The PDK used here is ASAP7 with modified .lib files: the timing, capacitance and power values were changed, while the .lef, .gds and wire RC files are unchanged. All results below are for the modified .lib, and differ from what the original PDK gives.

## src/rtl/mvb_frame_gen.sv

```systemverilog
// rtl/mvb_frame_gen.sv - MVB test-frame generator with period, timeout and optional loopback checker
//
// Purpose: fills the Encode transmit FIFO with a selectable pattern, launches the
// frame on M_frame/S_frame with a send_frame strobe, waits for frame_over (or a
// timeout) and repeats every PERIOD clk cycles while enable is high.
// Optional feature: define MVB_GEN_CHECK_EN to build the loopback checker that
// compares decoder words (rx_valid/rx_data) against the regenerated pattern.
//
// Ports:
//   clk           system clock (24 MHz)
//   rst           asynchronous active-low reset
//   enable        run generator, sampled in IDLE and at frame end
//   frame_length  words per frame (0 -> 1, clamped to MAX_WORDS)
//   mode          0 increment, 1 constant SEED, 2 LFSR, 3 walking one
//   master        1 = M_frame, 0 = S_frame, latched at frame start
//   frame_over    completion from Encode (level or pulse)
//   fifo_write_en one-clk FIFO write strobe
//   data_out      write data, valid with fifo_write_en
//   M_frame       master frame type, FILL through WAIT_OVER
//   S_frame       slave frame type, FILL through WAIT_OVER
//   send_frame    launch strobe, SEND_HOLD cycles
//   busy          high in any state but IDLE
//   frame_count   completed frames, wrapping
//   timeout_err   sticky completion timeout flag
//   rx_valid      decoder word valid (checker)
//   rx_data       decoder word (checker)
//   chk_errors    saturating count of mismatching decoder words
module mvb_frame_gen #(
  parameter int          MAX_WORDS = 16,
  parameter int          PERIOD    = 25000,
  parameter int          WORD_DIV  = 8,
  parameter int          SEND_HOLD = 31,
  parameter int          TIMEOUT   = 65535,
  parameter logic [15:0] SEED      = 16'h7EC3
) (
  input  logic        clk,
  input  logic        rst,
  input  logic        enable,
  input  logic [6:0]  frame_length,
  input  logic [1:0]  mode,
  input  logic        master,
  input  logic        frame_over,
  output logic        fifo_write_en,
  output logic [15:0] data_out,
  output logic        M_frame,
  output logic        S_frame,
  output logic        send_frame,
  output logic        busy,
  output logic [15:0] frame_count,
  output logic        timeout_err,
  input  logic        rx_valid,
  input  logic [15:0] rx_data,
  output logic [15:0] chk_errors
);

  // One phase counter serves the word divider, the send hold and the timeout.
  localparam int CMAX = (TIMEOUT > SEND_HOLD) ?
                        ((TIMEOUT > WORD_DIV) ? TIMEOUT : WORD_DIV) :
                        ((SEND_HOLD > WORD_DIV) ? SEND_HOLD : WORD_DIV);
  localparam int CW = $clog2(CMAX + 1);
  localparam int PW = $clog2(PERIOD + 1);

  typedef enum logic [2:0] {IDLE, WAIT_PERIOD, FILL, SEND, WAIT_OVER} state_t;

  state_t          state, next_state;
  logic [CW-1:0]   cnt;
  logic [PW-1:0]   period_cnt;
  logic [6:0]      len_q, word_cnt, len_clamped;
  logic [1:0]      mode_q;
  logic            master_q;
  logic [15:0]     cur_word;
  logic [3:0]      word_idx;
  logic            in_frame, period_done, over_done, timed_out, fill_entry;

  // Successor of a pattern word; idx is the index of the word being produced,
  // used only by the walking-one pattern.
  function automatic logic [15:0] pattern_next(input logic [1:0] m,
                                               input logic [15:0] cur,
                                               input logic [3:0] idx);
    logic [15:0] lfsr;
    lfsr = {cur[14:0], cur[15] ^ cur[13] ^ cur[12] ^ cur[10]};
    case (m)
      2'd0:    pattern_next = cur + 16'd1;
      2'd1:    pattern_next = SEED;
      2'd2:    pattern_next = (lfsr == 16'd0) ? SEED : lfsr;
      default: pattern_next = 16'd1 << idx;
    endcase
  endfunction

  always_comb begin
    len_clamped = frame_length;
    if (frame_length == 7'd0)
      len_clamped = 7'd1;
    else if (frame_length > 7'(MAX_WORDS))
      len_clamped = 7'(MAX_WORDS);
  end

  assign period_done = (period_cnt == PW'(PERIOD - 1));

  always_ff @(posedge clk or negedge rst) begin
    if (!rst) state <= IDLE;
    else      state <= next_state;
  end

  always_comb begin
    next_state    = state;
    fifo_write_en = 1'b0;
    send_frame    = 1'b0;
    busy          = 1'b1;
    in_frame      = 1'b0;
    over_done     = 1'b0;
    timed_out     = 1'b0;
    case (state)
      IDLE: begin
        busy = 1'b0;
        if (enable) next_state = FILL;
      end
      WAIT_PERIOD: begin
        if (period_done) next_state = enable ? FILL : IDLE;
      end
      FILL: begin
        in_frame = 1'b1;
        if (cnt == '0) begin
          fifo_write_en = 1'b1;
          if (word_cnt == len_q - 7'd1) next_state = SEND;
        end
      end
      SEND: begin
        in_frame   = 1'b1;
        send_frame = 1'b1;
        if (cnt == CW'(SEND_HOLD - 1)) next_state = WAIT_OVER;
      end
      WAIT_OVER: begin
        in_frame = 1'b1;
        // A completion in the timeout cycle wins over the timeout.
        if (frame_over)                    over_done = 1'b1;
        else if (cnt == CW'(TIMEOUT - 1))  timed_out = 1'b1;
        // A frame that overran its period restarts straight away.
        if (over_done || timed_out)
          next_state = period_done ? (enable ? FILL : IDLE) : WAIT_PERIOD;
      end
      default: next_state = IDLE;
    endcase
  end

  assign fill_entry = (next_state == FILL) && (state != FILL);
  assign data_out   = fifo_write_en ? cur_word : 16'd0;
  assign M_frame    = in_frame & master_q;
  assign S_frame    = in_frame & ~master_q;

  always_ff @(posedge clk or negedge rst) begin
    if (!rst) begin
      cnt         <= '0;
      period_cnt  <= '0;
      len_q       <= 7'd0;
      word_cnt    <= 7'd0;
      mode_q      <= 2'd0;
      master_q    <= 1'b0;
      cur_word    <= 16'd0;
      word_idx    <= 4'd0;
      frame_count <= 16'd0;
      timeout_err <= 1'b0;
    end else begin
      if (next_state != state)
        cnt <= '0;
      else if (state == FILL && cnt == CW'(WORD_DIV - 1))
        cnt <= '0;
      else if (state == FILL || state == SEND || state == WAIT_OVER)
        cnt <= cnt + CW'(1);

      if (fill_entry) begin
        mode_q     <= mode;
        master_q   <= master;
        len_q      <= len_clamped;
        word_cnt   <= 7'd0;
        cur_word   <= SEED;
        word_idx   <= 4'd0;
        period_cnt <= '0;
      end else begin
        if (fifo_write_en) begin
          word_cnt <= word_cnt + 7'd1;
          word_idx <= word_idx + 4'd1;
          cur_word <= pattern_next(mode_q, cur_word, word_idx + 4'd1);
        end
        if (state == IDLE)
          period_cnt <= '0;
        else if (!period_done)
          period_cnt <= period_cnt + PW'(1);
      end

      if (over_done) frame_count <= frame_count + 16'd1;
      if (timed_out) timeout_err <= 1'b1;
    end
  end

`ifdef MVB_GEN_CHECK_EN
  logic [15:0] chk_word;
  logic [3:0]  chk_idx;
  logic [15:0] err_cnt;

  always_ff @(posedge clk or negedge rst) begin
    if (!rst) begin
      chk_word <= 16'd0;
      chk_idx  <= 4'd0;
      err_cnt  <= 16'd0;
    end else if (fill_entry) begin
      chk_word <= SEED;
      chk_idx  <= 4'd0;
    end else if (rx_valid) begin
      if (rx_data != chk_word && err_cnt != 16'hFFFF)
        err_cnt <= err_cnt + 16'd1;
      chk_word <= pattern_next(mode_q, chk_word, chk_idx + 4'd1);
      chk_idx  <= chk_idx + 4'd1;
    end
  end

  assign chk_errors = err_cnt;
`else
  logic unused_rx;
  assign unused_rx  = ^{rx_valid, rx_data};
  assign chk_errors = 16'd0;
`endif

endmodule

```

## config.mk

```make
export PLATFORM = asap7
export DESIGN_NAME = mvb_frame_gen
export DESIGN_NICKNAME = d
export VERILOG_FILES = /design/src/rtl/mvb_frame_gen.sv
export SDC_FILE = /design/constraint.sdc
export NUM_CORES = 1
export LEC_CHECK = 0
export BC_NLDM_LIB_FILES = /design/modified/asap7sc7p5t_AO_RVT_FF_nldm_211120.lib /design/modified/asap7sc7p5t_INVBUF_RVT_FF_nldm_220122.lib /design/modified/asap7sc7p5t_OA_RVT_FF_nldm_211120.lib /design/modified/asap7sc7p5t_SIMPLE_RVT_FF_nldm_211120.lib /design/modified/asap7sc7p5t_SEQ_RVT_FF_nldm_220123.lib
export BUFFER_PORTS_ARGS = -buffer_cell BUFx2_ASAP7_75t_R
export CORE_MARGIN = 1.5
export CORE_UTILIZATION = 25
export CORNER = BC
export CTS_BUF_LIST = BUFx4_ASAP7_75t_R
export CTS_CLUSTER_DIAMETER = 10
export DETAILED_ROUTE_END_ITERATION = 10
export HOLD_SLACK_MARGIN = 5.0
export PLACE_DENSITY = 0.46
export SKIP_CTS_REPAIR_TIMING = 1
export SYNTH_ARGS = -nofsm -noshare
export SYNTH_HDL_FRONTEND = slang
export SYNTH_SLANG_ARGS = --single-unit
```

## constraint.sdc

```tcl
# times in ps, capacitances in fF
create_clock -name clk -period 450 [get_ports clk]
set_clock_uncertainty 20 [all_clocks]
set_input_delay 90 -clock clk [delete_from_list [all_inputs] [get_ports clk]]
set_output_delay 90 -clock clk [all_outputs]
set_load 2 [all_outputs]
```

## asap7_excerpts/config.mk

```make
# From asap7/config.mk (excerpt)
# The design's config.mk overrides what is set with ?=.
export DONT_USE_CELLS          = *x1p*_ASAP7* *xp*_ASAP7*
export DONT_USE_CELLS          += SDF* ICG*
export IO_PLACER_H             ?= M4
export IO_PLACER_V             ?= M5
export MIN_ROUTING_LAYER       ?= M2
export MIN_CLK_ROUTING_LAYER   ?= M4
export MAX_ROUTING_LAYER       ?= M7
```

## asap7_excerpts/tech.lef

```lef
# From asap7/lef/asap7_tech_1x_201209.lef (excerpt)
LAYER M2
  TYPE ROUTING ;
  DIRECTION HORIZONTAL ;
  WIDTH 0.018 ;
  PITCH 0.045 0.036 ;
END M2
LAYER M3
  TYPE ROUTING ;
  DIRECTION VERTICAL ;
  PITCH 0.036 ;
  WIDTH 0.018 ;
END M3
LAYER M4
  TYPE ROUTING ;
  DIRECTION HORIZONTAL ;
  PITCH 0.048 ;
  WIDTH 0.024 ;
END M4
LAYER M5
  TYPE ROUTING ;
  DIRECTION VERTICAL ;
  PITCH 0.048 ;
  WIDTH 0.024 ;
END M5
LAYER M6
  TYPE ROUTING ;
  DIRECTION HORIZONTAL ;
  PITCH 0.064 ;
  WIDTH 0.032 ;
END M6
LAYER M7
  TYPE ROUTING ;
  DIRECTION VERTICAL ;
  PITCH 0.064 ;
  WIDTH 0.032 ;
  TYPE ROUTING ;
  DIRECTION VERTICAL ;
END M7
# From asap7/lef/asap7sc7p5t_28_R_1x_220121a.lef (excerpt)
SITE asap7sc7p5t
  CLASS CORE ;
  SIZE 0.054 BY 0.270 ;
END asap7sc7p5t
```

## asap7_excerpts/setRC.tcl

```tcl
# From asap7/setRC.tcl (excerpt)
# kohm/um and fF/um, for estimates until the routed wires are extracted.
set_layer_rc -layer M2 -resistance 4.62311E-02 -capacitance 1.84542E-01
set_layer_rc -layer M3 -resistance 3.63251E-02 -capacitance 1.53955E-01
set_layer_rc -layer M4 -resistance 2.03083E-02 -capacitance 1.89434E-01
set_layer_rc -layer M5 -resistance 1.93005E-02 -capacitance 1.71593E-01
set_layer_rc -layer M6 -resistance 1.18619E-02 -capacitance 1.76146E-01
set_layer_rc -layer M7 -resistance 1.25311E-02 -capacitance 1.47030E-01
set_wire_rc -signal -resistance 3.23151E-02 -capacitance 1.73323E-01
set_wire_rc -clock -resistance 5.13971E-02 -capacitance 1.44549E-01
```

## asap7_excerpts/modified/cells.lib

```liberty
/* modified .lib: these are not the original PDK's values */
/* An excerpt, not the whole library; the values are the modified ones that the flow read. It holds,
   for a selection of cell families, the type with the most instances after synthesis of the first
   run. Some cells of the worst setup path after synthesis of the first run are included. Delay
   tables are given for some arcs of that path, cut to the rows and columns near its slews and
   loads. Further tables are examples, with their first few index points only. All files have the
   units and conditions of the first. Other cells, attributes and tables are omitted. */
/* /design/modified/asap7sc7p5t_AO_RVT_FF_nldm_211120.lib (modified) */
library (asap7sc7p5t_AO_RVT_FF_nldm_211120) {
  delay_model : table_lookup;
  capacitive_load_unit (1,ff);
  leakage_power_unit : "1pW";
  time_unit : "1ps";
  voltage_unit : "1V";
  nom_voltage : 0.77;
  lu_table_template (delay_template_7x7_x1) {
    variable_1 : input_net_transition;
    variable_2 : total_output_net_capacitance;
  }
  cell (AO21x1_ASAP7_75t_R) {
    area : 0.08748;
    leakage_power () {
      value : 61.5113;
    }
    pin (Y) {
      direction : output;
      function : "(A1 * A2) + (B)";
      max_capacitance : 46.08;
      timing () {
        related_pin : "A1";
        timing_sense : positive_unate;
        timing_type : combinational;
        cell_rise (delay_template_7x7_x1) {
          index_1 ("5, 10, 20");
          index_2 ("0.72, 1.44");
          values ( \
            "7.99858, 9.47414", \
            "8.5681, 10.0461", \
            "9.51106, 11.0161" \
          );
        }
      }
    }
    pin (A1) {
      direction : input;
      capacitance : 0.669609;
    }
    pin (A2) {
      direction : input;
      capacitance : 0.684907;
    }
    pin (B) {
      direction : input;
      capacitance : 0.68522;
    }
  }
}
/* /design/modified/asap7sc7p5t_INVBUF_RVT_FF_nldm_220122.lib (modified) */
library (asap7sc7p5t_INVBUF_RVT_FF_nldm_211120) {
  lu_table_template (delay_template_7x7_x1) {
    variable_1 : input_net_transition;
    variable_2 : total_output_net_capacitance;
  }
  power_lut_template (power_template_7x7_x1) {
    variable_1 : input_transition_time;
    variable_2 : total_output_net_capacitance;
  }
  cell (BUFx2_ASAP7_75t_R) {
    area : 0.0729;
    leakage_power () {
      value : 66.9735;
    }
    pin (Y) {
      direction : output;
      function : "A";
      max_capacitance : 92.16;
      timing () {
        related_pin : "A";
        timing_sense : positive_unate;
        timing_type : combinational;
        cell_rise (delay_template_7x7_x1) {
          index_1 ("5, 10, 20");
          index_2 ("1.44, 2.88, 5.76, 11.52");
          values ( \
            "10.2664, 12.1166, 15.3975, 21.6055", \
            "11.5, 13.3455, 16.6284, 22.8353", \
            "13.6862, 15.5202, 18.7947, 25.0007" \
          );
        }
      }
      internal_power () {
        related_pin : "A";
        rise_power (power_template_7x7_x1) {
          index_1 ("5, 10, 20");
          index_2 ("1.44, 2.88");
          values ( \
            "0.130678, 0.136642", \
            "0.126767, 0.131959", \
            "0.123445, 0.127073" \
          );
        }
      }
    }
    pin (A) {
      direction : input;
      capacitance : 0.438552;
    }
  }
  cell (INVx1_ASAP7_75t_R) {
    area : 0.04374;
    leakage_power () {
      value : 26.4191;
    }
    pin (Y) {
      direction : output;
      function : "!A";
      max_capacitance : 46.08;
      timing () {
        related_pin : "A";
        timing_sense : negative_unate;
        timing_type : combinational;
        cell_fall (delay_template_7x7_x1) {
          index_1 ("5, 10, 20");
          index_2 ("0.72, 1.44");
          values ( \
            "3.4263, 4.65652", \
            "4.31461, 5.7938", \
            "5.43222, 7.41695" \
          );
        }
      }
    }
    pin (A) {
      direction : input;
      capacitance : 0.635856;
    }
  }
}
/* /design/modified/asap7sc7p5t_OA_RVT_FF_nldm_211120.lib (modified) */
library (asap7sc7p5t_OA_RVT_FF_nldm_211120) {
  lu_table_template (delay_template_7x7_x1) {
    variable_1 : input_net_transition;
    variable_2 : total_output_net_capacitance;
  }
  cell (OAI21x1_ASAP7_75t_R) {
    area : 0.11664;
    leakage_power () {
      value : 69.5967;
    }
    pin (Y) {
      direction : output;
      function : "(!A1 * !A2) + (!B)";
      max_capacitance : 46.08;
      timing () {
        related_pin : "A1";
        timing_sense : negative_unate;
        timing_type : combinational;
        cell_rise (delay_template_7x7_x1) {
          index_1 ("5, 10");
          index_2 ("0.72, 1.44");
          values ( \
            "7.24289, 9.06304", \
            "8.67304, 10.4646" \
          );
        }
      }
    }
    pin (A1) {
      direction : input;
      capacitance : 1.18964;
    }
    pin (A2) {
      direction : input;
      capacitance : 1.03576;
    }
    pin (B) {
      direction : input;
      capacitance : 1.32373;
    }
  }
}
/* /design/modified/asap7sc7p5t_SIMPLE_RVT_FF_nldm_211120.lib (modified) */
library (asap7sc7p5t_SIMPLE_RVT_FF_nldm_250407) {
  lu_table_template (delay_template_7x7) {
    variable_1 : input_net_transition;
    variable_2 : total_output_net_capacitance;
  }
  power_lut_template (power_template_7x7) {
    variable_1 : input_transition_time;
    variable_2 : total_output_net_capacitance;
  }
  cell (AND3x1_ASAP7_75t_R) {
    area : 0.08748;
    cell_leakage_power : 71.5754;
    leakage_power () {
      value : 71.5754;
    }
    pin (Y) {
      direction : output;
      function : "(A * B * C)";
      max_capacitance : 46.08;
      timing () {
        related_pin : "A";
        timing_sense : positive_unate;
        timing_type : combinational;
        cell_rise (delay_template_7x7) {
          index_1 ("5, 10");
          index_2 ("0.72, 1.44");
          values ( \
            "10.743, 12.4891", \
            "11.5995, 13.3358" \
          );
        }
      }
    }
    pin (A) {
      direction : input;
      capacitance : 0.483458;
    }
    pin (B) {
      direction : input;
      capacitance : 0.453211;
    }
    pin (C) {
      direction : input;
      capacitance : 0.477609;
    }
  }
  cell (NAND2x1_ASAP7_75t_R) {
    area : 0.08748;
    cell_leakage_power : 105.153;
    leakage_power () {
      value : 105.153;
    }
    pin (Y) {
      direction : output;
      function : "(!A) + (!B)";
      max_capacitance : 46.08;
      timing () {
        related_pin : "A";
        timing_sense : negative_unate;
        timing_type : combinational;
        cell_rise (delay_template_7x7) {
          index_1 ("5, 10");
          index_2 ("0.72, 1.44, 2.88");
          values ( \
            "6.4366, 8.09848, 11.3289", \
            "7.797, 9.46881, 12.7212" \
          );
        }
      }
    }
    pin (A) {
      direction : input;
      capacitance : 1.11135;
    }
    pin (B) {
      direction : input;
      capacitance : 1.11297;
    }
  }
  cell (NOR2x1_ASAP7_75t_R) {
    area : 0.08748;
    cell_leakage_power : 35.7809;
    leakage_power () {
      value : 35.7809;
    }
    pin (Y) {
      direction : output;
      function : "(!A * !B)";
      max_capacitance : 46.08;
      timing () {
        related_pin : "A";
        timing_sense : negative_unate;
        timing_type : combinational;
        cell_rise (delay_template_7x7) {
          index_1 ("5, 10");
          index_2 ("0.72, 1.44, 2.88");
          values ( \
            "4.87375, 6.23068, 8.88466", \
            "5.74918, 7.14942, 9.81667" \
          );
        }
      }
    }
    pin (A) {
      direction : input;
      capacitance : 0.947813;
    }
    pin (B) {
      direction : input;
      capacitance : 0.960645;
    }
  }
  cell (OR3x1_ASAP7_75t_R) {
    area : 0.08748;
    cell_leakage_power : 61.8857;
    leakage_power () {
      value : 61.8857;
    }
    pin (Y) {
      direction : output;
      function : "(A) + (B) + (C)";
      max_capacitance : 46.08;
      timing () {
        related_pin : "B";
        timing_sense : positive_unate;
        timing_type : combinational;
        cell_fall (delay_template_7x7) {
          index_1 ("10, 20");
          index_2 ("1.44, 2.88, 5.76, 11.52");
          values ( \
            "25.5725, 30.336, 38.62, 53.9429", \
            "28.0342, 32.8078, 41.0919, 56.4173" \
          );
        }
      }
      timing () {
        related_pin : "C";
        timing_sense : positive_unate;
        timing_type : combinational;
        cell_fall (delay_template_7x7) {
          index_1 ("20, 40, 80");
          index_2 ("0.72, 1.44, 2.88");
          values ( \
            "25.0154, 27.8762, 32.6477", \
            "27.8727, 30.8279, 35.7371", \
            "32.3331, 35.4091, 40.4629" \
          );
        }
      }
    }
    pin (A) {
      direction : input;
      capacitance : 0.647158;
    }
    pin (B) {
      direction : input;
      capacitance : 0.607055;
    }
    pin (C) {
      direction : input;
      capacitance : 0.639805;
    }
  }
  cell (OR5x1_ASAP7_75t_R) {
    area : 0.11664;
    pin (Y) {
      direction : output;
      function : "(A) + (B) + (C) + (D) + (E)";
      max_capacitance : 46.08;
      timing () {
        related_pin : "C";
        timing_sense : positive_unate;
        timing_type : combinational;
        cell_fall (delay_template_7x7) {
          index_1 ("5, 10, 20");
          index_2 ("0.72, 1.44");
          values ( \
            "33.3023, 36.864", \
            "34.361, 37.9206", \
            "36.371, 39.9276" \
          );
        }
      }
    }
    pin (A) {
      direction : input;
      capacitance : 0.561667;
    }
    pin (B) {
      direction : input;
      capacitance : 0.517253;
    }
    pin (C) {
      direction : input;
      capacitance : 0.515269;
    }
    pin (D) {
      direction : input;
      capacitance : 0.515671;
    }
    pin (E) {
      direction : input;
      capacitance : 0.556033;
    }
  }
  cell (TIEHIx1_ASAP7_75t_R) {
    area : 0.04374;
    cell_leakage_power : 1.21078;
    leakage_power () {
      value : 1.21078;
    }
    pin (H) {
      direction : output;
      function : "1";
    }
  }
  cell (XNOR2x2_ASAP7_75t_R) {
    area : 0.16038;
    cell_leakage_power : 185.238;
    leakage_power () {
      value : 185.238;
    }
    pin (Y) {
      direction : output;
      function : "(A * B) + (!A * !B)";
      max_capacitance : 92.16;
      timing () {
        related_pin : "B";
        timing_sense : non_unate;
        timing_type : combinational;
        cell_rise (delay_template_7x7) {
          index_1 ("5, 10, 20, 40");
          index_2 ("1.44, 2.88");
          values ( \
            "16.8327, 18.7194", \
            "18.0508, 19.9317", \
            "20.2373, 22.117", \
            "23.2267, 25.1083" \
          );
        }
      }
      internal_power () {
        related_pin : "B";
        rise_power (power_template_7x7) {
          index_1 ("5, 10, 20");
          index_2 ("1.44, 2.88, 5.76");
          values ( \
            "1.12751, 1.1453, 1.1604", \
            "1.11674, 1.13347, 1.14949", \
            "1.11021, 1.12727, 1.14345" \
          );
        }
      }
    }
    pin (A) {
      direction : input;
      capacitance : 1.14717;
    }
    pin (B) {
      direction : input;
      capacitance : 1.0752;
    }
  }
}
/* /design/modified/asap7sc7p5t_SEQ_RVT_FF_nldm_220123.lib (modified) */
library (asap7sc7p5t_SEQ_RVT_FF_nldm_220123) {
  lu_table_template (delay_template_7x7) {
    variable_1 : input_net_transition;
    variable_2 : total_output_net_capacitance;
  }
  power_lut_template (passive_power_template_7x1) {
    variable_1 : input_transition_time;
  }
  cell (DFFASRHQNx1_ASAP7_75t_R) {
    area : 0.37908;
    leakage_power () {
      value : 226.898;
    }
    pin (QN) {
      direction : output;
      function : "IQN";
      max_capacitance : 46.08;
      timing () {
        related_pin : "CLK";
        timing_sense : non_unate;
        timing_type : rising_edge;
        cell_rise (delay_template_7x7) {
          index_1 ("5, 10, 20");
          index_2 ("0.72, 1.44");
          values ( \
            "33.9884, 37.2377", \
            "35.3823, 38.6409", \
            "37.8735, 41.1325" \
          );
        }
      }
    }
    pin (CLK) {
      direction : input;
      capacitance : 0.483026;
      internal_power () {
        when : "(!D * !RESETN * !SETN * !QN)";
        rise_power (passive_power_template_7x1) {
          index_1 ("5, 10, 20");
          values ( \
            "0.217425, 0.214279, 0.211232" \
          );
        }
      }
    }
    pin (D) {
      direction : input;
      capacitance : 0.598492;
    }
    pin (RESETN) {
      direction : input;
      capacitance : 0.770793;
    }
    pin (SETN) {
      direction : input;
      capacitance : 1.11788;
    }
    ff (IQN,IQNN) {
      clear : "!SETN";
      clocked_on : "CLK";
      next_state : "!D";
      preset : "!RESETN";
    }
  }
}
```

(results with the modified .lib)
# The excerpt's cells in the synthesized netlist of the first run
[synth_cell_usage]
columns = ["cell", "count", "area_um2"]
rows = [
  ["DFFASRHQNx1", 86, 32.601],
  ["BUFx2", 71, 5.176],
  ["INVx1", 56, 2.449],
  ["NAND2x1", 40, 3.499],
  ["OR3x1", 30, 2.624],
  ["AND3x1", 29, 2.537],
  ["AO21x1", 28, 2.449],
  ["OAI21x1", 23, 2.683],
  ["NOR2x1", 23, 2.012],
  ["XNOR2x2", 22, 3.528],
  ["OR5x1", 12, 1.400],
  ["TIEHIx1", 1, 0.044],
  ["other types (29)", 221, 25.398],
  ["all cells", 642, 86.401],
]

# Worst setup path after synthesis of the first run, arc by arc
# No wires, ideal clock.
[synth_path_start]
kind = "input to register"
input_arrival_ps = 90.0
[synth_path_arcs]
columns = ["cell", "arc", "edge_in_out", "input_transition_ps", "fanout", "load_cap_fF", "cell_delay_ps"]
rows = [
  ["BUFx2", "A->Y", "rise->rise", 0.0, 6, 4.34, 12.6],
  ["INVx1", "A->Y", "rise->fall", 12.7, 2, 1.12, 5.5],
  ["OR5x1", "C->Y", "fall->fall", 6.5, 1, 0.44, 32.2],
  ["BUFx2", "A->Y", "fall->fall", 11.0, 6, 4.84, 16.1],
  ["OR3x1", "B->Y", "fall->fall", 12.1, 4, 3.06, 31.4],
  ["OR3x1", "C->Y", "fall->fall", 22.3, 1, 0.44, 24.2],
  ["BUFx2", "A->Y", "fall->fall", 8.3, 7, 5.68, 16.3],
  ["OR3x1", "B->Y", "fall->fall", 13.7, 2, 1.58, 26.9],
  ["XNOR2x2", "B->Y", "fall->rise", 14.4, 1, 0.60, 17.9],
]
[synth_path_end]
t_arrival_ps = 273.1
t_required_ps = 416.6
setup_slack_ps = 143.5

(results with the modified .lib)
==> out/summary.txt, run 1 <==
most frequent cells in the layout - 86 x DFFASRHQNx1, 86 x TIEHIx1, 56 x INVx1, 51 x BUFx2, 40 x NAND2x1
number of remaining DRC errors - 0
slew margin rel. - 43.9%
Yosys Warn Count - 1
Reg2Reg Capture Point - cur_word[7]
hold path cells - 1
worst skew pair latency - 38 ps
M3 Wirelength - 861 µm
final wirelength - 1.86 mm
syn_area_per_cell - 0.135 µm²
flop-to-flop setup slack - 138 ps
CP cell instances - AND5x1, NAND3x1, BUFx3, INVx1, AND2x2, BUFx2
Async SR Flop Fraction - 100%
Post-synth top flop - DFFASRHQNx1
RSZ-0062 raised after global routing - false
Crit. Startpoint - state[2]
Final HPWL DP - 1.32 mm
top sig layer - M5
# IOs - 85
Setup crit start kind - flip-flop
hold path start - timeout_err
Core ar. - 341 µm²
Crit Path Max Fanout - 29
leak pwr - 48.7 nW
number of vias per cell - 6.89
Setup Crit Path Kind - flip-flop to primary output
Detail Route Antenna Nets - 0
Hold Vio Cnt, Final - 0
Worst EP required - 340 ps
global-route wire length before repair - 2.91 mm
CP endpoint kind - primary output
DR WL/cell - 2.13 µm
die area - 466 µm²
Post-Syn Area - 86.4 µm²
post-placement cell count - 853
total grt overflow - 0
DR vias - 5990
max cap viols - 0
Slowest cell on crit path - DFFASRHQNx1
maximum VDD drop - 0.00160 V
DR iter-0 viols - 147
final setup violation count - 0
Num CTS Buffers - 9
Die Y - 21.6 µm
Die X - 21.6 µm
worst-case reg-to-reg path depth - 6
PwrDens - 8380 nW/µm²
sequential share of the synthesized area - 37.7%
WP data arrival - 252 ps
largest net degree at the start of global routing - 61
Max stage delay on crit path - 69 ps
DRT Pass-1 Iters - 3
Root Driver - BUFx4
share of cells above drive strength 1 - 27.8%
Max Root-Sink Buffers - 2
Clock Sinks - 86
Hold Path Sink - timeout_err
hold slack - 16.4 ps
wire length on M2 - 831 µm
CTS tree - done
Cell variety after synth - 41
r2r startpoint - cnt[6]
WP buf/inv - 3
Syn Inst Count - 642
register bit total from synthesis - 86
Achievable Freq - 2760 MHz
antenna cells - 0
H-Tree Depth - 3
non-filler cells in the finished layout - 869
fin crit share - 80.4%
clk slew on worst S/H paths - 16 ps
outcome - finished clean
HP Class - flip-flop to flip-flop
delay-heaviest family, CP - buffers and inverters
Fin Setup TNS - 0 ps
cell area after layout - 94.1 µm²
post-layout minimum cycle time - 362 ps
vias in the first global route - 5454
Slew Limit Fails - 0
dpl cell area - 92.7 µm²
# rows - 68
number of buffer cells added on primary ports - 51
area growth from synthesis to layout - 8.94%
routability cong. - 0.532
Least-Margin Pin Slew - 180 ps
starting density of the core - 25.3%
Global Route Usage Sum - 4.88%
nets - 759
Routed M4 length - 102 µm
-- cell usage after synthesis (2+ instances only) --
library cell | instances | share of area [%]
OA21x2 | 19 | 2.2
NAND3x1 | 2 | 0.37
AO21x1 | 28 | 2.8
AO22x1 | 6 | 0.91
OR3x1 | 30 | 3.0
OAI22x1 | 4 | 0.67
AND4x2 | 12 | 1.6
BUFx2 | 71 | 6.0
OR4x2 | 4 | 0.54
NAND2x1 | 40 | 4.0
AND5x1 | 10 | 1.3
AOI211x1 | 7 | 1.4
AOI22x1 | 3 | 0.51
AOI21x1 | 14 | 1.9
XOR2x2 | 14 | 2.6
AND3x2 | 5 | 0.59
BUFx6f | 3 | 0.51
NOR3x1 | 6 | 1.1
XNOR2x2 | 22 | 4.1
BUFx3 | 4 | 0.40
AND3x1 | 29 | 2.9
OAI21x1 | 23 | 3.1
OA211x2 | 6 | 0.81
NOR2x1 | 23 | 2.3
AND4x1 | 27 | 3.2
OR3x2 | 3 | 0.35
AND2x2 | 28 | 2.8
OR5x1 | 12 | 1.6
AO32x1 | 4 | 0.54
AO31x2 | 2 | 0.54
OR2x2 | 15 | 1.5
OR4x1 | 17 | 2.0
DFFASRHQNx1 | 86 | 38
INVx1 | 56 | 2.8
-- layer usage --
metal  up-vias  global-route usage [%]
M7           -                       0
M6           0                       0
M5           0                    1.55
M4          59                    1.32
M3         215                    9.21
M2        3431                    11.8
M1        2285                       -
-- how the worst max path moves through the flow --
| stage | cells past startpoint | to | slack [ps] |
|---|---|---|---|
| CTS | 6 | data_out[3] | 82 |
| global route | 6 | data_out[3] | 70 |
| floorplan | 9 | frame_count[15] | 143 |
| finish | 6 | data_out[3] | 88 |
| detailed placement | 7 | frame_count[15] | 116 |
| global placement | 7 | frame_count[15] | 117 |
-- stage by stage --
stage | util [%] | setup WS, ps | power (mW)
after floorplan | - | 143 | 0.630
after global placement | 27.2 | 117 | 0.659
after detailed placement | 27.2 | 116 | 0.659
after CTS | 27.6 | 82.4 | 0.798
after global routing | 27.6 | 70.3 | 0.831
final | 27.6 | 88.3 | 0.789
-- cell type report --
type / instances / area (µm²)
clock buffers: 9 / 0.919
clock inverters: 7 / 0.510
fillers: 1590 / 247
inverters: 56 / 2.45
multi-input cells: 419 / 45.2
flip-flops and latches: 86 / 32.6
well taps: 136 / 3.97
tie cells: 102 / 4.46
repair buffers: 54 / 4.04
-- registers in the layout, indices dropped and copies added (netlist names) --
register / cells
cnt: 16
word_cnt: 7
period_cnt: 15
mode_q: 2
len_q: 5
state: 3
master_q: 1
timeout_err: 1
frame_count: 16
word_idx: 4
cur_word: 16
-- worst register-to-register path, delay by kind of cell, from the launching register on --
family	cells	stage delay, ps
flip-flops	1	56
AO/OA/AOI/OAI	2	55
AND/OR/NAND/NOR	4	168
-- where the power goes --
group / internal (mW) / switching, mW / total [mW]
Combinational: 0.169 / 0.145 / 0.314
Clock: 0.0323 / 0.103 / 0.135
Sequential: 0.211 / 0.129 / 0.340
Total: 0.412 / 0.377 / 0.789
-- cell families after synthesis --
group | count (synthesis) | share of synthesized area (%)
AO/OA/AOI/OAI | 118 | 15.9
XOR/XNOR | 36 | 6.68
buffers and inverters | 135 | 9.87
flip-flops | 86 | 37.7
other | 2 | 0.101
AND/OR/NAND/NOR | 265 | 29.8
Note: power is estimated with default switching activity, not from simulation.
==> run 2: changes to the inputs <==
--- a/config.mk
+++ b/config.mk
@@ -5,6 +5,7 @@
 export SDC_FILE = /design/constraint.sdc
 export NUM_CORES = 1
 export LEC_CHECK = 0
+export ABC_AREA = 1
 export BC_NLDM_LIB_FILES = /design/modified/asap7sc7p5t_AO_RVT_FF_nldm_211120.lib /design/modified/asap7sc7p5t_INVBUF_RVT_FF_nldm_220122.lib /design/modified/asap7sc7p5t_OA_RVT_FF_nldm_211120.lib /design/modified/asap7sc7p5t_SIMPLE_RVT_FF_nldm_211120.lib /design/modified/asap7sc7p5t_SEQ_RVT_FF_nldm_220123.lib
 export BUFFER_PORTS_ARGS = -buffer_cell BUFx2_ASAP7_75t_R
 export CORE_MARGIN = 1.5
@@ -14,7 +15,7 @@
 export CTS_CLUSTER_DIAMETER = 10
 export DETAILED_ROUTE_END_ITERATION = 10
 export HOLD_SLACK_MARGIN = 5.0
-export PLACE_DENSITY = 0.46
+export PLACE_DENSITY = 0.47
 export SKIP_CTS_REPAIR_TIMING = 1
 export SYNTH_ARGS = -nofsm -noshare
 export SYNTH_HDL_FRONTEND = slang
==> constraint.sdc (replaced) <==
# times in ps, capacitances in fF
create_clock -name clk -period 310 [get_ports clk]
set_clock_uncertainty 20 [all_clocks]
set_input_delay 62 -clock clk [delete_from_list [all_inputs] [get_ports clk]]
set_output_delay 62 -clock clk [all_outputs]
set_load 2 [all_outputs]
(results with the modified .lib)
==> run 2 against run 1 <==
  * Flip-flop and latch count did not move
  * Critical path type unchanged
  * Wire length up 2.4%
  * Sequential power down 48%
==> out/summary.txt, run 2 <==
outcome - finished clean (unchanged)
Max stage delay on crit path - 55 ps (was 69 ps)
Die Y - 22.5 µm (was 21.6 µm)
synth cell count leaders - 126 x INVx1, 86 x DFFASRHQNx1, 84 x NOR2x1, 73 x AND3x1, 56 x AND2x2 (was 86 x DFFASRHQNx1, 71 x BUFx2, 56 x INVx1, 40 x NAND2x1, 30 x OR3x1)
WP buf/inv - 2 (was 3)
starting density of the core - 25.5% (was 25.3%)
Async SR Flop Fraction - 100% (unchanged)
clk slew on worst S/H paths - 17 ps (was 16 ps)
HP Class - primary input to flip-flop (was flip-flop to flip-flop)
biggest regs - cnt (16), cur_word (16), frame_count (16) (unchanged)
area growth from synthesis to layout - 10.1% (was 8.94%)
area share of the largest cell type after synthesis - 34.2% (was 37.7%)
Crit. Startpoint - cnt[7] (was state[2])
maximum VDD drop - 0.00199 V (was 0.00160 V)
CP cell instances - NAND2x2, NOR2x1, AND3x4, AND3x1, BUFx6f, AND2x2, BUFx2 (was AND5x1, NAND3x1, BUFx3, INVx1, AND2x2, BUFx2)
DR WL/cell - 1.88 µm (was 2.13 µm)
Post-synth top flop - DFFASRHQNx1 (unchanged)
number of vias per cell - 6.12 (was 6.89)
Global Route Usage Sum - 4.71% (was 4.88%)
number of buffer cells added on primary ports - 51 (unchanged)
Worst EP required - 228 ps (was 340 ps)
DRT Pass-1 Iters - 3 (unchanged)
sequential share of the synthesized area - 34.2% (was 37.7%)
share of cells above drive strength 1 - 23.4% (was 27.8%)
Root Driver - BUFx4 (unchanged)
Yosys Warn Count - 1 (unchanged)
syn_area_per_cell - 0.128 µm² (was 0.135 µm²)
Reg2Reg Capture Point - cnt[1] (was cur_word[7])
Least-Margin Pin Slew - 104 ps (was 180 ps)
Fin Setup TNS - 0 ps (unchanged)
Clock Sinks - 86 (unchanged)
final setup violation count - 0 (unchanged)
# rows - 71 (was 68)
Slowest cell on crit path - DFFASRHQNx1 (unchanged)
most common cell in the netlist - INVx1 (was DFFASRHQNx1)
CTS tree - done (unchanged)
WP data arrival - 204 ps (was 252 ps)
Crit Path Max Fanout - 28 (was 29)
post-layout minimum cycle time - 286 ps
global-route wire length before repair - 3.06 mm (was 2.91 mm)
worst-case reg-to-reg path depth - 9 (was 6)
Hold Vio Cnt, Final - 0 (unchanged)
post-placement cell count - 993 (was 853)
r2r startpoint - state[2] (was cnt[6])
slew margin rel. - 67.5% (was 43.9%)
flop-to-flop setup slack - 69 ps (was 138 ps)
antenna cells - 0 (unchanged)
routability cong. - 0.555 (was 0.532)
Syn Inst Count - 745 (was 642)
Tot Pwr - 0.402 mW (was 0.789 mW)
non-filler cells in the finished layout - 1009 (was 869)
CP endpoint kind - primary output (unchanged)
most common cell after layout, fill and taps aside - INVx1
delay-heaviest family, CP - simple AND/OR/NAND/NOR gates (was buffers and inverters)
die area - 507 µm² (was 466 µm²)
Post-Syn Area - 95.3 µm² (was 86.4 µm²)
Setup Crit Path Kind - flip-flop to primary output (unchanged)
Core ar. - 374 µm² (was 341 µm²)
Yosys top cell by area - DFFASRHQNx1 (unchanged)
Synth area leaders - DFFASRHQNx1 34%, NOR2x1 7.7%, AND3x1 6.7%, AOI21x1 6.0%, INVx1 5.8% (was DFFASRHQNx1 38%, BUFx2 6.0%, XNOR2x2 4.1%, NAND2x1 4.0%, AND4x1 3.2%)
worst skew pair latency - 40 ps (was 38 ps)
number of remaining DRC errors - 0 (unchanged)
DR iter-0 viols - 121 (was 147)
Final HPWL DP - 1.47 mm (was 1.32 mm)
RSZ-0062 raised after global routing - false (unchanged)
hold path cells - 2 (was 1)
leak pwr - 58.7 nW (was 48.7 nW)
Cell variety after synth - 37 (was 41)
total grt overflow - 0 (unchanged)
vias in the first global route - 5897 (was 5454)
largest net degree at the start of global routing - 34 (was 61)
Hold Path Sink - mode_q[1] (was timeout_err)
Achievable Freq - 3500 MHz
nets - 893 (was 759)
final wirelength - 1.90 mm (was 1.86 mm)
hold path start - mode[1] (was timeout_err)
Detail Route Antenna Nets - 0 (unchanged)
max cap viols - 0 (unchanged)
DR vias - 6180 (was 5990)
Final Util - 28.1% (was 27.6%)
Max Root-Sink Buffers - 2 (unchanged)
most frequent cells in the layout - 126 x INVx1, 86 x DFFASRHQNx1, 86 x TIEHIx1, 84 x NOR2x1, 73 x AND3x1 (was 86 x DFFASRHQNx1, 86 x TIEHIx1, 56 x INVx1, 51 x BUFx2, 40 x NAND2x1)
H-Tree Depth - 3 (unchanged)
Die X - 22.5 µm (was 21.6 µm)
fin crit share - 92.2%
Num CTS Buffers - 9 (unchanged)
PwrDens - 3830 nW/µm² (was 8380 nW/µm²)
register bit total from synthesis - 86 (unchanged)
Setup crit start kind - flip-flop (unchanged)
# IOs - 85 (unchanged)
Slew Limit Fails - 0 (unchanged)
[run 2: metal layers]
layer / share of wire, % / vias up / routed length, µm / GRT usage (%)
M1: - / 2493 / - / -
M4: 4.7 / 49 / 89 / 1.36
M5: 2.5 / 0 / 48 / 1.21
M2: 45 / 3460 / 850 / 11.2
M3: 48 / 178 / 911 / 9.20
M7: 0 / - / 0 / 0
M6: 0 / 0 / 0 / 0
[run 2: how the worst max path moves through the flow]
stage,endpoint,slack [ps],depth (start not counted)
6_report,data_out[13],24,7
4_1_cts,data_out[13],28,7
5_1_grt,data_out[13],15,7
3_3_place_gp,cnt[1],66,11
2_1_floorplan,data_out[10],75,8
3_5_place_dp,cnt[0],66,11
[run 2: report_power, final]
group | internal, mW | total (mW) | switching (mW) | leakage [nW]
clock | 0.0463 | 0.198 | 0.152 | 0.778
sequential | 0.176 | 0.176 | 0 | 11.3
combinational | 0.00298 | 0.0273 | 0.0243 | 46.6
total | 0.226 | 0.402 | 0.176 | 58.7
[run 2: layout make-up]
type / instances / area, µm²
Tap cell: 142 / 4.14
Clock inverter: 7 / 0.481
Inverter: 134 / 6.04
Timing Repair Buffer: 57 / 4.36
Fill cell: 1779 / 269
Multi-Input combinational cell: 472 / 51.9
Tie cell: 102 / 4.46
Clock buffer: 9 / 0.919
Sequential cell: 86 / 32.6
[run 2: kinds of logic after synthesis]
group           after synthesis  share of synthesized area [%]
simple gates                307                           33.0
buf+inv                     185                           11.2
compound gates              128                           15.2
flops                        86                           34.2
xor+xnor                     37                           6.23
other cells                   2                         0.0918
[run 2: metrics by stage]
stage | area (µm²) | hold WS, ps | worst slack, ps
after detailed placement | 103 | 13.7 | 65.5
after global routing | 105 | 5.19 | 15.0
after CTS | 105 | 6.55 | 27.5
final | 105 | 8.55 | 24.2
after global placement | 103 | 13.3 | 66.2
after floorplan | 99.6 | 12.2 | 75.0
==> run 3: changes to the inputs <==
--- a/config.mk
+++ b/config.mk
@@ -8,6 +8,7 @@
 export ABC_AREA = 1
 export BC_NLDM_LIB_FILES = /design/modified/asap7sc7p5t_AO_RVT_FF_nldm_211120.lib /design/modified/asap7sc7p5t_INVBUF_RVT_FF_nldm_220122.lib /design/modified/asap7sc7p5t_OA_RVT_FF_nldm_211120.lib /design/modified/asap7sc7p5t_SIMPLE_RVT_FF_nldm_211120.lib /design/modified/asap7sc7p5t_SEQ_RVT_FF_nldm_220123.lib
 export BUFFER_PORTS_ARGS = -buffer_cell BUFx2_ASAP7_75t_R
+export CORE_ASPECT_RATIO = 0.9
 export CORE_MARGIN = 1.5
 export CORE_UTILIZATION = 25
 export CORNER = BC
(results with the modified .lib)
==> run 3 against run 2 <==
  * Global-route usage about the same
  * Flip-flop and latch count unchanged
  * Highest routed layer unchanged
  * Cell count unchanged
  * Critical endpoint is now data_out[12]
  * Cell area increased by 0.40%
  * Largest power group unchanged
  * Utilization decreased by 0.11 points
  * Non-clock buffer count increased by 6
==> out/summary.txt, run 3 (synthesis gave the netlist of run 2 again) <==
largest net degree at the start of global routing - 37 (was 34)
global-route wire length before repair - 3.09 mm (was 3.06 mm)
post-layout minimum cycle time - 284 ps (was 286 ps)
Least-Margin Pin Slew - 107 ps (was 104 ps)
PwrDens - 3850 nW/µm² (was 3830 nW/µm²)
WP data arrival - 202 ps (was 204 ps)
RSZ-0062 raised after global routing - false (unchanged)
leak pwr - 59.2 nW (was 58.7 nW)
hold path cells - 2 (unchanged)
DR iter-0 viols - 122 (was 121)
CP cell instances - INVx2, AND3x1, AND2x2, AND3x1, INVx6, NOR2x1, BUFx2 (was NAND2x2, NOR2x1, AND3x4, AND3x1, BUFx6f, AND2x2, BUFx2)
Slowest cell on crit path - DFFASRHQNx1 (unchanged)
Max Root-Sink Buffers - 2 (unchanged)
Hold Vio Cnt, Final - 0 (unchanged)
Die Y - 21.5 µm (was 22.5 µm)
nets - 899 (was 893)
HP Class - primary input to flip-flop (unchanged)
CP endpoint kind - primary output (unchanged)
Reg2Reg Capture Point - cnt[15] (was cnt[1])
max cap viols - 0 (unchanged)
# IOs - 85 (unchanged)
antenna cells - 0 (unchanged)
most frequent cells in the layout - 126 x INVx1, 86 x DFFASRHQNx1, 86 x TIEHIx1, 84 x NOR2x1, 73 x AND3x1 (unchanged)
Core ar. - 377 µm² (was 374 µm²)
flop-to-flop setup slack - 60 ps (was 69 ps)
# rows - 68 (was 71)
vias in the first global route - 5855 (was 5897)
Worst EP required - 228 ps (about the same)
final wirelength - 1.97 mm (was 1.90 mm)
number of vias per cell - 6.32 (was 6.12)
Crit Path Max Fanout - 17 (was 28)
CP most frequent cell - AND3x1
clk slew on worst S/H paths - 18 ps (was 17 ps)
Setup crit start kind - flip-flop (unchanged)
Achievable Freq - 3520 MHz (was 3500 MHz)
slew margin rel. - 66.7% (was 67.5%)
outcome - finished clean (unchanged)
area growth from synthesis to layout - 10.5% (was 10.1%)
Slew Limit Fails - 0 (unchanged)
DR WL/cell - 1.96 µm (was 1.88 µm)
total grt overflow - 0 (unchanged)
r2r startpoint - cnt[7] (was state[2])
worst skew pair latency - 39 ps (was 40 ps)
number of buffer cells added on primary ports - 51 (unchanged)
Clock Sinks - 86 (unchanged)
Setup Crit Path Kind - flip-flop to primary output (unchanged)
Num CTS Buffers - 9 (unchanged)
routability cong. - 0.555 (about the same)
share of cells above drive strength 1 - 23.9% (was 23.4%)
most common cell after layout, fill and taps aside - INVx1 (unchanged)
Die X - 23.6 µm (was 22.5 µm)
DR vias - 6374 (was 6180)
CTS tree - done (unchanged)
Root Driver - BUFx4 (unchanged)
H-Tree Depth - 3 (unchanged)
hold path start - mode[1] (unchanged)
final setup violation count - 0 (unchanged)
starting density of the core - 25.3% (was 25.5%)
Global Route Usage Sum - 4.73% (was 4.71%)
Crit. Startpoint - state[1] (was cnt[7])
DRT Pass-1 Iters - 2 (was 3)
Filler cells - 1798 (was 1779)
fin crit share - 91.6% (was 92.2%)
Hold Path Sink - mode_q[1] (unchanged)
Fin Setup TNS - 0 ps (unchanged)
number of remaining DRC errors - 0 (unchanged)
Detail Route Antenna Nets - 0 (unchanged)
die area - 507 µm² (about the same)
hold slack - 8.37 ps (was 8.55 ps)
Max stage delay on crit path - 49 ps (was 55 ps)
maximum VDD drop - 0.00164 V (was 0.00199 V)
worst-case reg-to-reg path depth - 12 (was 9)
biggest regs - cnt (16), cur_word (16), frame_count (16) (unchanged)
Final HPWL DP - 1.51 mm (was 1.47 mm)
run 3: cell count changes in the layout (fill, tap and decap cells not counted), sizes merged:
cell,delta
BUF,+7
INV,-1
run 3: final cells by class:
type / instances / area (µm²) / share of cell area (%)
flip-flops and latches: 86 / 32.6 / 31.0
inverters: 134 / 6.04 / 5.73
repair buffers: 63 / 4.87 / 4.62
clock inverters: 6 / 0.467 / 0.443
tie cells: 102 / 4.46 / 4.24
clock buffers: 10 / 1.02 / 0.969
multi-input cells: 472 / 51.9 / 49.3
well taps: 136 / 3.97 / 3.77
run 3: metrics by stage:
step	cells	worst slack, ps	util [%]	power, mW	cell area, µm²
3_3_place_gp	992	60.8	27.5	0.209	104
6_report	1009	26.1	27.9	0.405	105
5_1_grt	1009	13.5	27.9	0.430	105
4_1_cts	1008	25.5	27.9	0.413	105
2_1_floorplan	845	75.0	-	0.199	99.6
3_5_place_dp	992	60.0	27.5	0.209	104
run 3: worst max-delay path by stage:
stage / to / slack, ps / depth (start not counted)
floorplan: data_out[10] / 75 / 8
global placement: cnt[15] / 61 / 12
detailed placement: cnt[15] / 60 / 12
CTS: data_out[12] / 25 / 7
global route: data_out[12] / 14 / 7
finish: data_out[12] / 26 / 7
run 3: where the power goes:
part | switching, mW | internal (mW) | total (mW)
clock network | 0.151 | 0.0509 | 0.202
logic | 0.0245 | 0.00310 | 0.0276
registers | 0 | 0.176 | 0.176
total | 0.175 | 0.230 | 0.405
run 3: worst max-delay path: cells and delay by family, from the launching register on:
kind / cells / cell delay (ps)
DFF: 1 / 49
and+or+nand+nor: 4 / 66
buffers and inverters: 3 / 35
run 3: layer usage:
metal,part of all wire (%),GRT usage [%],vias up,wire (µm)
M1,-,-,2505,-
M2,46,11.6,3628,903
M3,46,8.83,183,912
M4,4.8,1.36,58,95
M5,3.1,1.33,0,61
M6,0,0,0,0
M7,0,0,-,0
